<file path="src/rtl/fifo_drain_pkg.sv">
// Shared definitions for the fifo read-side drain: default sizes and the
// coarse activity state reported through busy.
package fifo_drain_pkg;

    localparam int DRAIN_DATA_W    = 8;
    localparam int DRAIN_BUF_DEPTH = 3;
    localparam int DRAIN_CNT_W     = 16;

    typedef enum logic [1:0] {
        ST_IDLE   = 2'd0,   // nothing buffered, nothing requested
        ST_FILL   = 2'd1,   // a read is in flight, buffer still empty
        ST_STREAM = 2'd2    // at least one byte buffered
    } fifo_drain_state_t;

endpackage

</file>
<file path="src/rtl/fifo_drain_buf.sv">
// Small circular register buffer that absorbs the fifo read latency.
// Pointers wrap at DEPTH by explicit compare so non-power-of-two depths work.
// Storage has no reset; only pointers and occupancy are cleared.
module fifo_drain_buf
    import fifo_drain_pkg::*;
#(
    parameter int DATA_W = DRAIN_DATA_W,
    parameter int DEPTH  = DRAIN_BUF_DEPTH
) (
    input  logic                       clk,
    input  logic                       rst,
    input  logic                       clear,
    input  logic                       push,
    input  logic [DATA_W-1:0]          push_data,
    input  logic                       pop,
    output logic [$clog2(DEPTH+1)-1:0] occ,
    output logic [DATA_W-1:0]          head
);

    localparam int PTR_W = (DEPTH > 1) ? $clog2(DEPTH) : 1;
    localparam int OCC_W = $clog2(DEPTH + 1);

    logic [DATA_W-1:0] mem [DEPTH];
    logic [PTR_W-1:0]  wr_ptr;
    logic [PTR_W-1:0]  rd_ptr;

    function automatic logic [PTR_W-1:0] ptr_inc(input logic [PTR_W-1:0] p);
        return (p == PTR_W'(DEPTH - 1)) ? '0 : p + 1'b1;
    endfunction

    // Pointer and occupancy bookkeeping; simultaneous push and pop leave occ alone.
    always_ff @(posedge clk or posedge rst) begin
        if (rst) begin
            wr_ptr <= '0;
            rd_ptr <= '0;
            occ    <= '0;
        end else if (clear) begin
            wr_ptr <= '0;
            rd_ptr <= '0;
            occ    <= '0;
        end else begin
            if (push)
                wr_ptr <= ptr_inc(wr_ptr);
            if (pop)
                rd_ptr <= ptr_inc(rd_ptr);
            if (push && !pop)
                occ <= occ + OCC_W'(1);
            else if (!push && pop)
                occ <= occ - OCC_W'(1);
        end
    end

    // Byte storage written at the write pointer; contents are don't-care when empty.
    always_ff @(posedge clk) begin
        if (push && !clear)
            mem[wr_ptr] <= push_data;
    end

    assign head = mem[rd_ptr];

endmodule

</file>
<file path="src/rtl/fifo_drain.sv">
// Read-side consumer for the synchronous byte fifo. Issues pops from
// registered state only (no m_ready -> fifo_rd_en path), reserves a buffer
// slot for every read in flight, and streams bytes out with valid/ready.
module fifo_drain
    import fifo_drain_pkg::*;
#(
    parameter int DATA_W    = DRAIN_DATA_W,
    parameter int BUF_DEPTH = DRAIN_BUF_DEPTH,
    parameter int CNT_W     = DRAIN_CNT_W
) (
    input  logic              clk,
    input  logic              rst,
    input  logic              fifo_empty,
    output logic              fifo_rd_en,
    input  logic [DATA_W-1:0] fifo_rd_data,
    input  logic              flush,
    output logic              m_valid,
    input  logic              m_ready,
    output logic [DATA_W-1:0] m_data,
    output logic [CNT_W-1:0]  drain_cnt,
    output logic              busy
);

    localparam int OCC_W = $clog2(BUF_DEPTH + 1);

    logic [OCC_W-1:0]  occ;
    logic [OCC_W:0]    pending;
    logic              inflight;
    logic              push;
    logic              pop;
    logic [DATA_W-1:0] head;
    fifo_drain_state_t state;

    // Buffered bytes plus the one possibly on its way from the fifo.
    assign pending    = {1'b0, occ} + (OCC_W + 1)'(inflight);
    assign fifo_rd_en = !rst && !flush && !fifo_empty
                        && (pending < (OCC_W + 1)'(BUF_DEPTH));

    assign push    = inflight && !flush;
    assign m_valid = (occ != '0);
    assign pop     = m_valid && m_ready && !flush;
    assign m_data  = m_valid ? head : '0;

    fifo_drain_buf #(
        .DATA_W (DATA_W),
        .DEPTH  (BUF_DEPTH)
    ) u_buf (
        .clk       (clk),
        .rst       (rst),
        .clear     (flush),
        .push      (push),
        .push_data (fifo_rd_data),
        .pop       (pop),
        .occ       (occ),
        .head      (head)
    );

    // Track the fifo's one-cycle read latency; flush drops the byte in flight.
    always_ff @(posedge clk or posedge rst) begin
        if (rst)
            inflight <= 1'b0;
        else if (flush)
            inflight <= 1'b0;
        else
            inflight <= fifo_rd_en;
    end

    // Debug count of completed output handshakes, free-running with wrap.
    always_ff @(posedge clk or posedge rst) begin
        if (rst)
            drain_cnt <= '0;
        else if (pop)
            drain_cnt <= drain_cnt + 1'b1;
    end

    // Activity state derived from occupancy and the in-flight read.
    always_comb begin
        state = ST_IDLE;
        if (occ != '0)
            state = ST_STREAM;
        else if (inflight)
            state = ST_FILL;
    end

    assign busy = (state != ST_IDLE);

    a_no_overflow : assert property (@(posedge clk) disable iff (rst)
        pending <= (OCC_W + 1)'(BUF_DEPTH));

endmodule

</file>
<file path="config.mk">
export PLATFORM = ihp-sg13g2
export DESIGN_NAME = fifo_drain
export DESIGN_NICKNAME = d
export VERILOG_FILES = /design/src/rtl/fifo_drain_pkg.sv /design/src/rtl/fifo_drain_buf.sv /design/src/rtl/fifo_drain.sv
export SDC_FILE = /design/constraint.sdc
export NUM_CORES = 1
export LEC_CHECK = 0
export BUFFER_PORTS_ARGS = -buffer_cell sg13g2_buf_1
export CORE_MARGIN = 20
export CORE_UTILIZATION = 35
export DETAILED_ROUTE_END_ITERATION = 8
export PLACE_DENSITY = 0.53
export SLEW_MARGIN = 20
export SYNTH_ARGS = -nofsm -noshare
export SYNTH_HDL_FRONTEND = slang
export SYNTH_HIERARCHICAL = 1
export SYNTH_SLANG_ARGS = --single-unit
</file>
<file path="constraint.sdc">
create_clock -name clk -period 1.4 [get_ports clk]
set_clock_uncertainty 0.05 [all_clocks]
set_input_delay 0.14 -clock clk [delete_from_list [all_inputs] [get_ports clk]]
set_output_delay 0.14 -clock clk [all_outputs]
set_load 0.005 [all_outputs]
</file>
==> results of run 1 <==
==> worst max-delay path, delay by kind of cell (launching register included) <==
kind,cells,cell delay [ns]
xor gates and xnor gates,1,0.14
DFF,1,0.25
and+or+nand+nor,3,0.70
==> worst paths after layout <==
check,cells past startpoint,endpoint,from
max,4,drain_cnt[12],drain_cnt[0]
min,2,inflight,rst
max reg2reg,4,drain_cnt[12],drain_cnt[0]
min reg2reg,1,drain_cnt[15],drain_cnt[15]
max in group asynchronous,3,drain_cnt[11],rst
min in group asynchronous,2,drain_cnt[8],rst
==> timing repair <==
action                     4_1_cts  5_1_grt
hold endpoints to repair         1        0
setup endpoints to repair        0        6
resized for setup                0        1
hold buffers                     1        0
==> per-layer routing <==
metal / GRT usage [%] / vias to the layer above / wire, um
Metal1: - / 852 / -
Metal2: 11.4 / 622 / 3520
Metal3: 6.77 / 6 / 2780
Metal4: 0 / 0 / 42
Metal5: 0 / - / 0
==> layout make-up <==
class                   instances  area, um^2  area share [%]
repair buffers                 57         428            9.17
flip-flops and latches         47        2300            49.3
multi-input cells             134        1570            33.7
clock buffers                   9         131            2.80
inverters                      10        54.4            1.17
clock inverters                 1        5.44           0.117
tie cells                      24         174            3.73
==> cells by family (layout without fill, tap and decap cells) <==
kind of cell    count (synthesis)  count (layout)
buf+inv                        14              77
xor+xnor                       18              18
other cells                     1              24
simple gates                   69              69
compound gates                 22              22
flops                          47              47
mux                            25              25
==> metrics by stage <==
step           util, %  instance area [um^2]  hold WS, ns
6_report          43.1                  4670       0.0421
4_1_cts           43.1                  4660       0.0317
5_1_grt           43.1                  4670       0.0357
3_3_place_gp      41.7                  4510        0.221
2_1_floorplan        -                  4130        0.143
3_5_place_dp      41.7                  4510        0.223
==> power by group through the flow <==
stage	clock, mW	combinational [mW]	sequential, mW
2_1_floorplan	0	0.157	2.04
3_3_place_gp	0	0.252	2.05
3_5_place_dp	0	0.245	2.05
4_1_cts	0.550	0.249	2.03
5_1_grt	0.597	0.277	2.04
6_report	0.530	0.241	2.03
==> state kept, by name, indices dropped and copies added, names as in the netlist <==
signal	count
drain_cnt	16
u_buf/occ	2
u_buf/mem	24
u_buf/wr_ptr	2
u_buf/rd_ptr	2
inflight	1
==> cell usage in the layout, fill, tap and decap left out, drive strengths merged, types with 8 or more instances in the layout <==
| cell | Yosys | layout |
|---|---|---|
| buf | 4 | 65 |
| dfrbpq | 47 | 47 |
| mux2 | 25 | 25 |
| tiehi | 1 | 24 |
| nand2 | 13 | 13 |
| nor2b | 12 | 12 |
| a21oi | 12 | 12 |
| xnor2 | 11 | 11 |
| inv | 10 | 11 |
| o21ai | 9 | 9 |
| and2 | 8 | 8 |
| nor2 | 8 | 8 |
==> impl_results.md, run 1 <==
- RSZ-0062 raised after global routing: false
- I/O pins: 40
- Setup Crit Path Kind: reg2reg
- Initial DRC Count: 46
- TritonCTS buffer count: 9
- Yosys top cell by area: dfrbpq_1
- Crit-path slowest cell: or4_2
- Postcts setup bufs: 0
- WL final: ~6300 um
- Largest family of logic cells by synthesized area: simple AND/OR/NAND/NOR gates
- Fin worst setup slack: 0.143 ns
- Worst-Skew Late Latency: 0.23 ns
- Worst VDD drop: 0.00582 V
- Antenna violations before repair: 0
- Wire per inst: 22.5 um
- Seq pwr share: roughly 73%
- Core Area: 10800 um^2
- Tap cells: 0
- # rows: 27
- Detail Placement HPWL: 4920 um
- Sw frac: between 10% and 20%
- Main synth FF type: dfrbpq_1
- Post-synthesis average cell area: about 20 um^2
- Compound-gate portion of the synthesized area: 5.08%
- Syn. warnings: 4
- Clock Path Buffers: 2
- Max incr delay on CP: between 0.2 and 0.3 ns
- Yosys top cell area share: 58.1%
- CTS root buf: buf_4
- Pre-CTS setup slack: 0.170 ns
- Minimum clock period: approximately 1.3 ns
- Final period utilization: 89.8%
- Synth top cells by count: 47 x dfrbpq_1, 25 x mux2_1, 13 x nand2_1
- Yosys reg bits: 47
- CP endpoint kind: flop
- Count of final max-slew check failures: 0
- Routed Antenna Nets: 0
- Worst Path Arrival: 1.31 ns
- Total number of H-tree levels: 3
- TritonCTS clock tree: done
- Layout area overhead: 17.8%
- IO buf count: 39
- Psw: approximately 0.46 mW
- Crit path launch type: flop
- Top cells by area, synth: dfrbpq_1 58%, mux2_1 11%, xnor2_1 4.0%
- DR vias: 1480
- Sequential-to-total area share from yosys stat: 58.1%
- Grt total ovfl: 0
- Worst Hold Class: in2reg
- Clock share of power: 18.9%
- Initial Util: 36.6%
- DP Cell Count: 271
- Clk sink count: 47
- Via density: roughly 5.2
- Total Power: 2.80 mW
- Synth cell types: 26
- Clock transition at path regs: ~0.050 ns
- Max-fanout violation count: 0
- DRT Pass-1 Iters: 4
- Crit-path max FO: 6
- Top-count cell post-synth: dfrbpq_1
- Final setup violating endpoints: 0
- Worst slew pin tran: between 0.2 and 0.3 ns
- Final nets: 296
- Reg-to-reg slack, setup: around 0.14 ns
- Combinational group share of total power: approximately 8.6%
- Hold Vio Cnt, Final: 0
- Pwr Density: ~600 nW/um^2
- Crit path required time: 1.45 ns
- Mapped Cells: 196
- Setup TNS: 0 ns
- Leak pwr: 402 nW
- Mux cell area share after synthesis: 11.4%
- Die ar.: 21400 um^2
- GR Util All Layers: under 10%
- Status: finished, final reports clean
- Cell area after synthesis: 3960 um^2
- Largest net degree at the start of global routing: 9
- Peak Freq: 0.796 GHz
- Max Cap Viol: 0
- Slew margin rel.: 88.4%
- Internal: between 2 and 2.5 mW
- Residual DRC: 0
- Placer Congestion: around 0.48
- Final Non-Filler Cells: roughly 280
- Layout cell share with drive strength beyond 1: 6.74%
- Global-route wire length before repair: 10400 um
- Post-synthesis simple-gate area fraction: between 15 and 20%
- FILL cells: between 600 and 700
- Vias in the first global route: 1635
- XOR/XNOR share of the synthesized area: 6.59%
- Die extent in x: 146 um
- Die Ht: 146 um
- Critical-path cell list: nand4_1, or4_2, nor4_1, xor2_1
- Ant diodes: 0
(Power assumes the default switching activity.)
==> run 2, diff against run 1 <==
Settings changed: CTS_BUF_LIST set to sg13g2_buf_2, SLEW_MARGIN 20 to 5.
==> run 2 against run 1 <==
Largest power group unchanged. Register-to-register slack improved by 0.02 ns. Largest cell class unchanged. Critical path depth unchanged. Routed wire length increased by 0.38%.
==> impl_results.md, run 2 (synthesized netlist as in run 1, its figures left out) <==
- DP Area: around 4500 um^2
- Clk sink count: 47
- # rows: 27
- Max Cap Viol: 0
- Max reg flops: 24
- Residual DRC: 0
- Initial Util: between 30% and 40%
- Setup Crit Path Kind: reg2reg
- Commonest non-fill, non-tap cell in the layout: buf_1
- Final period utilization: 88.2%
- Status: finished, final reports clean
- Ant diodes: 0
- Detail Placement HPWL: 4920 um
- Registers with the most flip-flops: u_buf/mem: 24 flops, drain_cnt: 16 flops
- WL Metal2: 3580 um
- Metal4 WL post-DR: about 18 um
- Minimum clock period: approximately 1.2 ns
- Worst slew pin tran: about 0.28 ns
- Largest net degree at the start of global routing: 9
- Clock Path Buffers: 2
- Leak pwr: roughly 400 nW
- DR vias: 1476
- Die ar.: 21400 um^2
- Wire per inst: 22.4 um
- Total Power: 2.67 mW
- Final Non-Filler Cells: 284
- Layout cell share with drive strength beyond 1: 7.39%
- Slew margin rel.: 88.8%
- GR Util All Layers: 4.38%
- Fin worst setup slack: 0.165 ns
- Layout area overhead: 17.2%
- Die Ht: 146 um
- Count of final max-slew check failures: 0
- Core Area: 10800 um^2
- TritonCTS clock tree: done
- Crit-path max FO: 6
- Clock transition at path regs: 0.07 ns
- CTS root buf: buf_2
- Largest register by flop count: u_buf/mem
- Pwr Density: 574 nW/um^2
- Worst-Skew Late Latency: 0.25 ns
- Final nets: between 200 and 300
- Routed Antenna Nets: 0
- Total number of H-tree levels: 3
- TritonCTS buffer count: 9
- Worst VDD drop: 0.00320 V
- Via density: approximately 5.2
- Most frequent cells in the layout: 53 x buf_1, 47 x dfrbpq_1, 25 x mux2_1, 24 x tiehi
- Crit path required time: 1.48 ns
- Metal3 wire len: 2760 um
- DRT Pass-1 Iters: 4
- Initial DRC Count: 56
- Placer Congestion: 0.485
- Crit path launch type: flop
- Vias in the first global route: approximately 1600
- DP Cell Count: 271
- Pre-CTS setup slack: 0.170 ns
- Post-route cell area: 4650 um^2
- Worst Path Arrival: roughly 1.3 ns
- CP endpoint kind: flop
- I/O pins: 40
- Antenna violations before repair: 0
- Hold Vio Cnt, Final: 0
- Peak Freq: 0.809 GHz
- Setup TNS: 0 ns
- WL final: between 6000 and 7000 um
- Die extent in x: between 100 and 150 um
- Worst Hold Class: in2reg
- IO buf count: 39
- Tap cells: 0
- Grt total ovfl: 0
- Final setup violating endpoints: 0
- Max-fanout violation count: 0
- Global-route wire length before repair: between 10000 and 15000 um
- RSZ-0062 raised after global routing: false
## run 2: per-stage QoR
stage          hold slack [ns]  util, %
2_1_floorplan            0.143        -
3_3_place_gp             0.221     41.7
3_5_place_dp             0.223     41.7
4_1_cts                 0.0323     42.8
5_1_grt                 0.0180     42.9
6_report                0.0443     42.9
## run 2: layout make-up
type | count | area [um^2]
Clock buffer | 9 | 81.6
Clock inverter | 1 | 5.44
Fill cell | 667 | 6180
Inverter | 10 | 56.2
Multi-Input combinational cell | 134 | 1570
Sequential cell | 47 | 2300
Tie cell | 24 | 174
Timing Repair Buffer | 59 | 454
## run 2: final timing paths
path	from	endpoint	slack (ns)	depth (start not counted)
setup / recovery	drain_cnt[0]	drain_cnt[12]	0.16	4
hold / removal	fifo_rd_data[1]	u_buf/mem[1][1]	0.04	2
setup reg to reg	drain_cnt[0]	drain_cnt[12]	0.16	4
hold reg to reg	drain_cnt[15]	drain_cnt[15]	0.24	1
max in group asynchronous	rst	drain_cnt[14]	0.85	3
min in group asynchronous	rst	drain_cnt[8]	0.18	2
## run 2: worst max-delay path: stages, from the launching register on
cell and delay [ns]:
dfrbpq_1 0.26, nand4_1 0.16, or4_2 0.28, nor4_1 0.21, xor2_1 0.15
## run 2: per-layer routing
metal | GRT usage [%] | up-vias | part of all wire (%)
Metal4 | 0 | 0 | 0.28
Metal2 | 11.3 | 616 | 56
Metal5 | 0 | - | 0
Metal3 | 6.77 | 4 | 43
Metal1 | - | 856 | -
## run 2: power by group
group	internal [mW]	total [mW]	switching, mW
sequential	1.95	2.02	0.0642
clock	0.130	0.406	0.276
combinational	0.134	0.243	0.109
## run 2: timing repair
action / in CTS / in global routing
setup buffers: 0 / 1
setup endpoints to repair: 5 / 6
endpoints found under the hold margin: 1 / 0
gates resized for setup: 1 / 2
hold buffers: 2 / 0
pin swaps: 0 / 1
==> run 3, diff against run 2 <==
Settings changed: CORE_UTILIZATION 35 to 25, HOLD_SLACK_MARGIN set to 0.06, PLACE_DENSITY 0.53 to 0.4.
==> run 3 against run 2 <==
Clock power grew 2%. Global-route usage shrank 0.77 points. Combinational power grew 13%. Worst hold slack gained 0.065 ns. Maximum frequency shrank 1.9%. Clock-buffer cell count is the same. Setup slack lost 0.024 ns. Non-clock buffer count grew 4. Die area grew 28%. Via count grew 0.27%. Largest power group unchanged. Highest routed layer unchanged.
==> impl_results.md, run 3 (synthesized netlist as in run 1, its figures left out) <==
- Most frequent cells in the layout: 48 x buf_1, 46 x dfrbpq_1, 25 x mux2_1, 24 x tiehi, 14 x buf_2
- Pwr Density: 567 nW/um^2
- CP endpoint kind: flop
- Postcts setup bufs: 0
- Worst Setup SP: drain_cnt[2]
- R2r endpoint: drain_cnt[12]
- Clock transition at path regs: 0.07 ns
- Initial Util: roughly a quarter
- Die extent in x: about 170 um
- CP Capture Point: drain_cnt[12]
- Final period utilization: 90.0%
- Largest register by flop count: u_buf/mem
- Antenna violations before repair: 0
- IO buf count: 39
- Routed Antenna Nets: 0
- Commonest non-fill, non-tap cell in the layout: buf_1
- CTS root buf: buf_2
- Worst-Skew Late Latency: 0.26 ns
- Count of final max-slew check failures: 0
- Worst Hold Class: in2reg
- Clock Path Buffers: 2
- Critical-path cell list: nand4_1, or4_2, nor4_1, xor2_1
- Metal4 WL post-DR: 17 um
- RSZ-0062 raised after global routing: false
- Grt total ovfl: 0
- Hold Vio Cnt, Final: 0
- Metal3 wire len: roughly 3100 um
- Status: finished, final reports clean
- # rows: 32
- Placer Congestion: ~0.49
- Residual DRC: 0
- Vias in the first global route: 1726
- Hold Crit Depth: 4
- Leak pwr: between 600 and 700 nW
- TritonCTS clock tree: done
- Max-fanout violation count: 0
- Final setup violating endpoints: 0
- Global-route wire length before repair: 11100 um
- Max incr delay on CP: 0.30 ns
- Die ar.: around 28000 um^2
- Crit-path max FO: 5
- Wire per inst: 23.7 um
- Core Area: 15200 um^2
- Initial DRC Count: 41
- FILL cells: 1034
- Peak Freq: 0.794 GHz
- WL Metal2: 3670 um
- Max Cap Viol: 0
- Total Power: 2.70 mW
- Setup Crit Path Kind: reg2reg
- Die Ht: 166 um
- GR Util All Layers: 3.61%
- R2R depth: 4
- Tap cells: 0
- Via density: 5.14
- Minimum clock period: around 1.3 ns
- DRT Pass-1 Iters: 4
- Layout cell share with drive strength beyond 1: under 10%
- Worst VDD drop: 0.00268 V
- Cell count along the critical path: 4
- Crit path launch type: flop
- Ant diodes: 0
- DR vias: 1480
- Worst R2R Start: drain_cnt[2]
- Largest net degree at the start of global routing: 9
- Reg-to-reg slack, setup: 0.14 ns
- Crit path required time: 1.49 ns
- Setup TNS: 0 ns
- Worst Path Arrival: ~1.4 ns
- TritonCTS buffer count: 9
- Registers with the most flip-flops: u_buf/mem: 24 flops, drain_cnt: 16 flops
- FF/Latch Area: 2300 um^2
- Crit path buf inv count: 0
- Crit-path slowest cell: or4_2
- Clk sink count: 47
- Final nets: between 300 and 400
- Slew margin rel.: between 80% and 90%
- Layout area overhead: 19.9%
- Max reg flops: 24
- Area of the multi-input gates: 1570 um^2
- Top Family by Delay on Critical Path: simple AND/OR/NAND/NOR gates
- WL final: about 6800 um
- Detail Placement HPWL: 5100 um
- Worst slew pin tran: between 0.3 and 0.4 ns
- I/O pins: 40
- Total number of H-tree levels: 3
==> run 3: cell types whose count changed in the layout (fill, tap and decap cells not counted), sizes merged <==
cell	before	now
dlygate4sd3	2	10
buf	66	62
==> run 3: per-layer routing <==
layer / vias up / GRT usage (%) / share of wire, %
Metal3: 4 / 5.93 / 46
Metal4: 0 / 0 / 0.25
Metal5: - / 0 / 0
Metal1: 862 / - / -
Metal2: 614 / 8.82 / 54
==> run 3: layout make-up <==
class | instances | area share, %
Clock inverter | 1 | 0.115
Tie cell | 24 | 3.67
Inverter | 10 | 1.18
Clock buffer | 9 | 1.72
Multi-Input combinational cell | 134 | 33.1
Timing Repair Buffer | 63 | 11.7
Sequential cell | 47 | 48.5
==> run 3: how the worst min path moves through the flow <==
stage,startpoint,to,slack [ns]
after floorplan,flush,u_buf/rd_ptr[1],0.14
after global placement,drain_cnt[15],drain_cnt[15],0.22
after detailed placement,drain_cnt[15],drain_cnt[15],0.22
after CTS,m_ready,drain_cnt[4],0.09
after global routing,m_ready,drain_cnt[4],0.10
final,m_ready,drain_cnt[4],0.11
==> run 3: repair_timing <==
item | CTS | global route
hold buffers | 10 | 0
resized for setup | 1 | 3
endpoints found under the hold margin | 25 | 0
setup endpoints to repair | 6 | 6
==> run 3: worst reg2reg max path, delay by kind of cell, from the launching register on <==
family           cells  stage delay (ns)
flip-flops           1             0.24
AND/OR/NAND/NOR      3             0.73
XOR/XNOR             1             0.13
==> run 3: report_power, final <==
part           switching, mW  internal [mW]
combinational          0.125          0.150
sequential            0.0530           1.95
clock                  0.284          0.130
==> run 3: stage by stage <==
step                      instance area (um^2)  std cells  hold WS (ns)  worst slack (ns)  util, %
after floorplan                           4130        219         0.143             0.230        -
after CTS                                 4750        288        0.0945            0.0264     31.2
after detailed placement                  4490        268         0.222             0.148     29.5
after global placement                    4490        268         0.221             0.172     29.5
final                                     4750        288         0.110             0.140     31.2
after global routing                      4750        288         0.101           0.00535     31.2
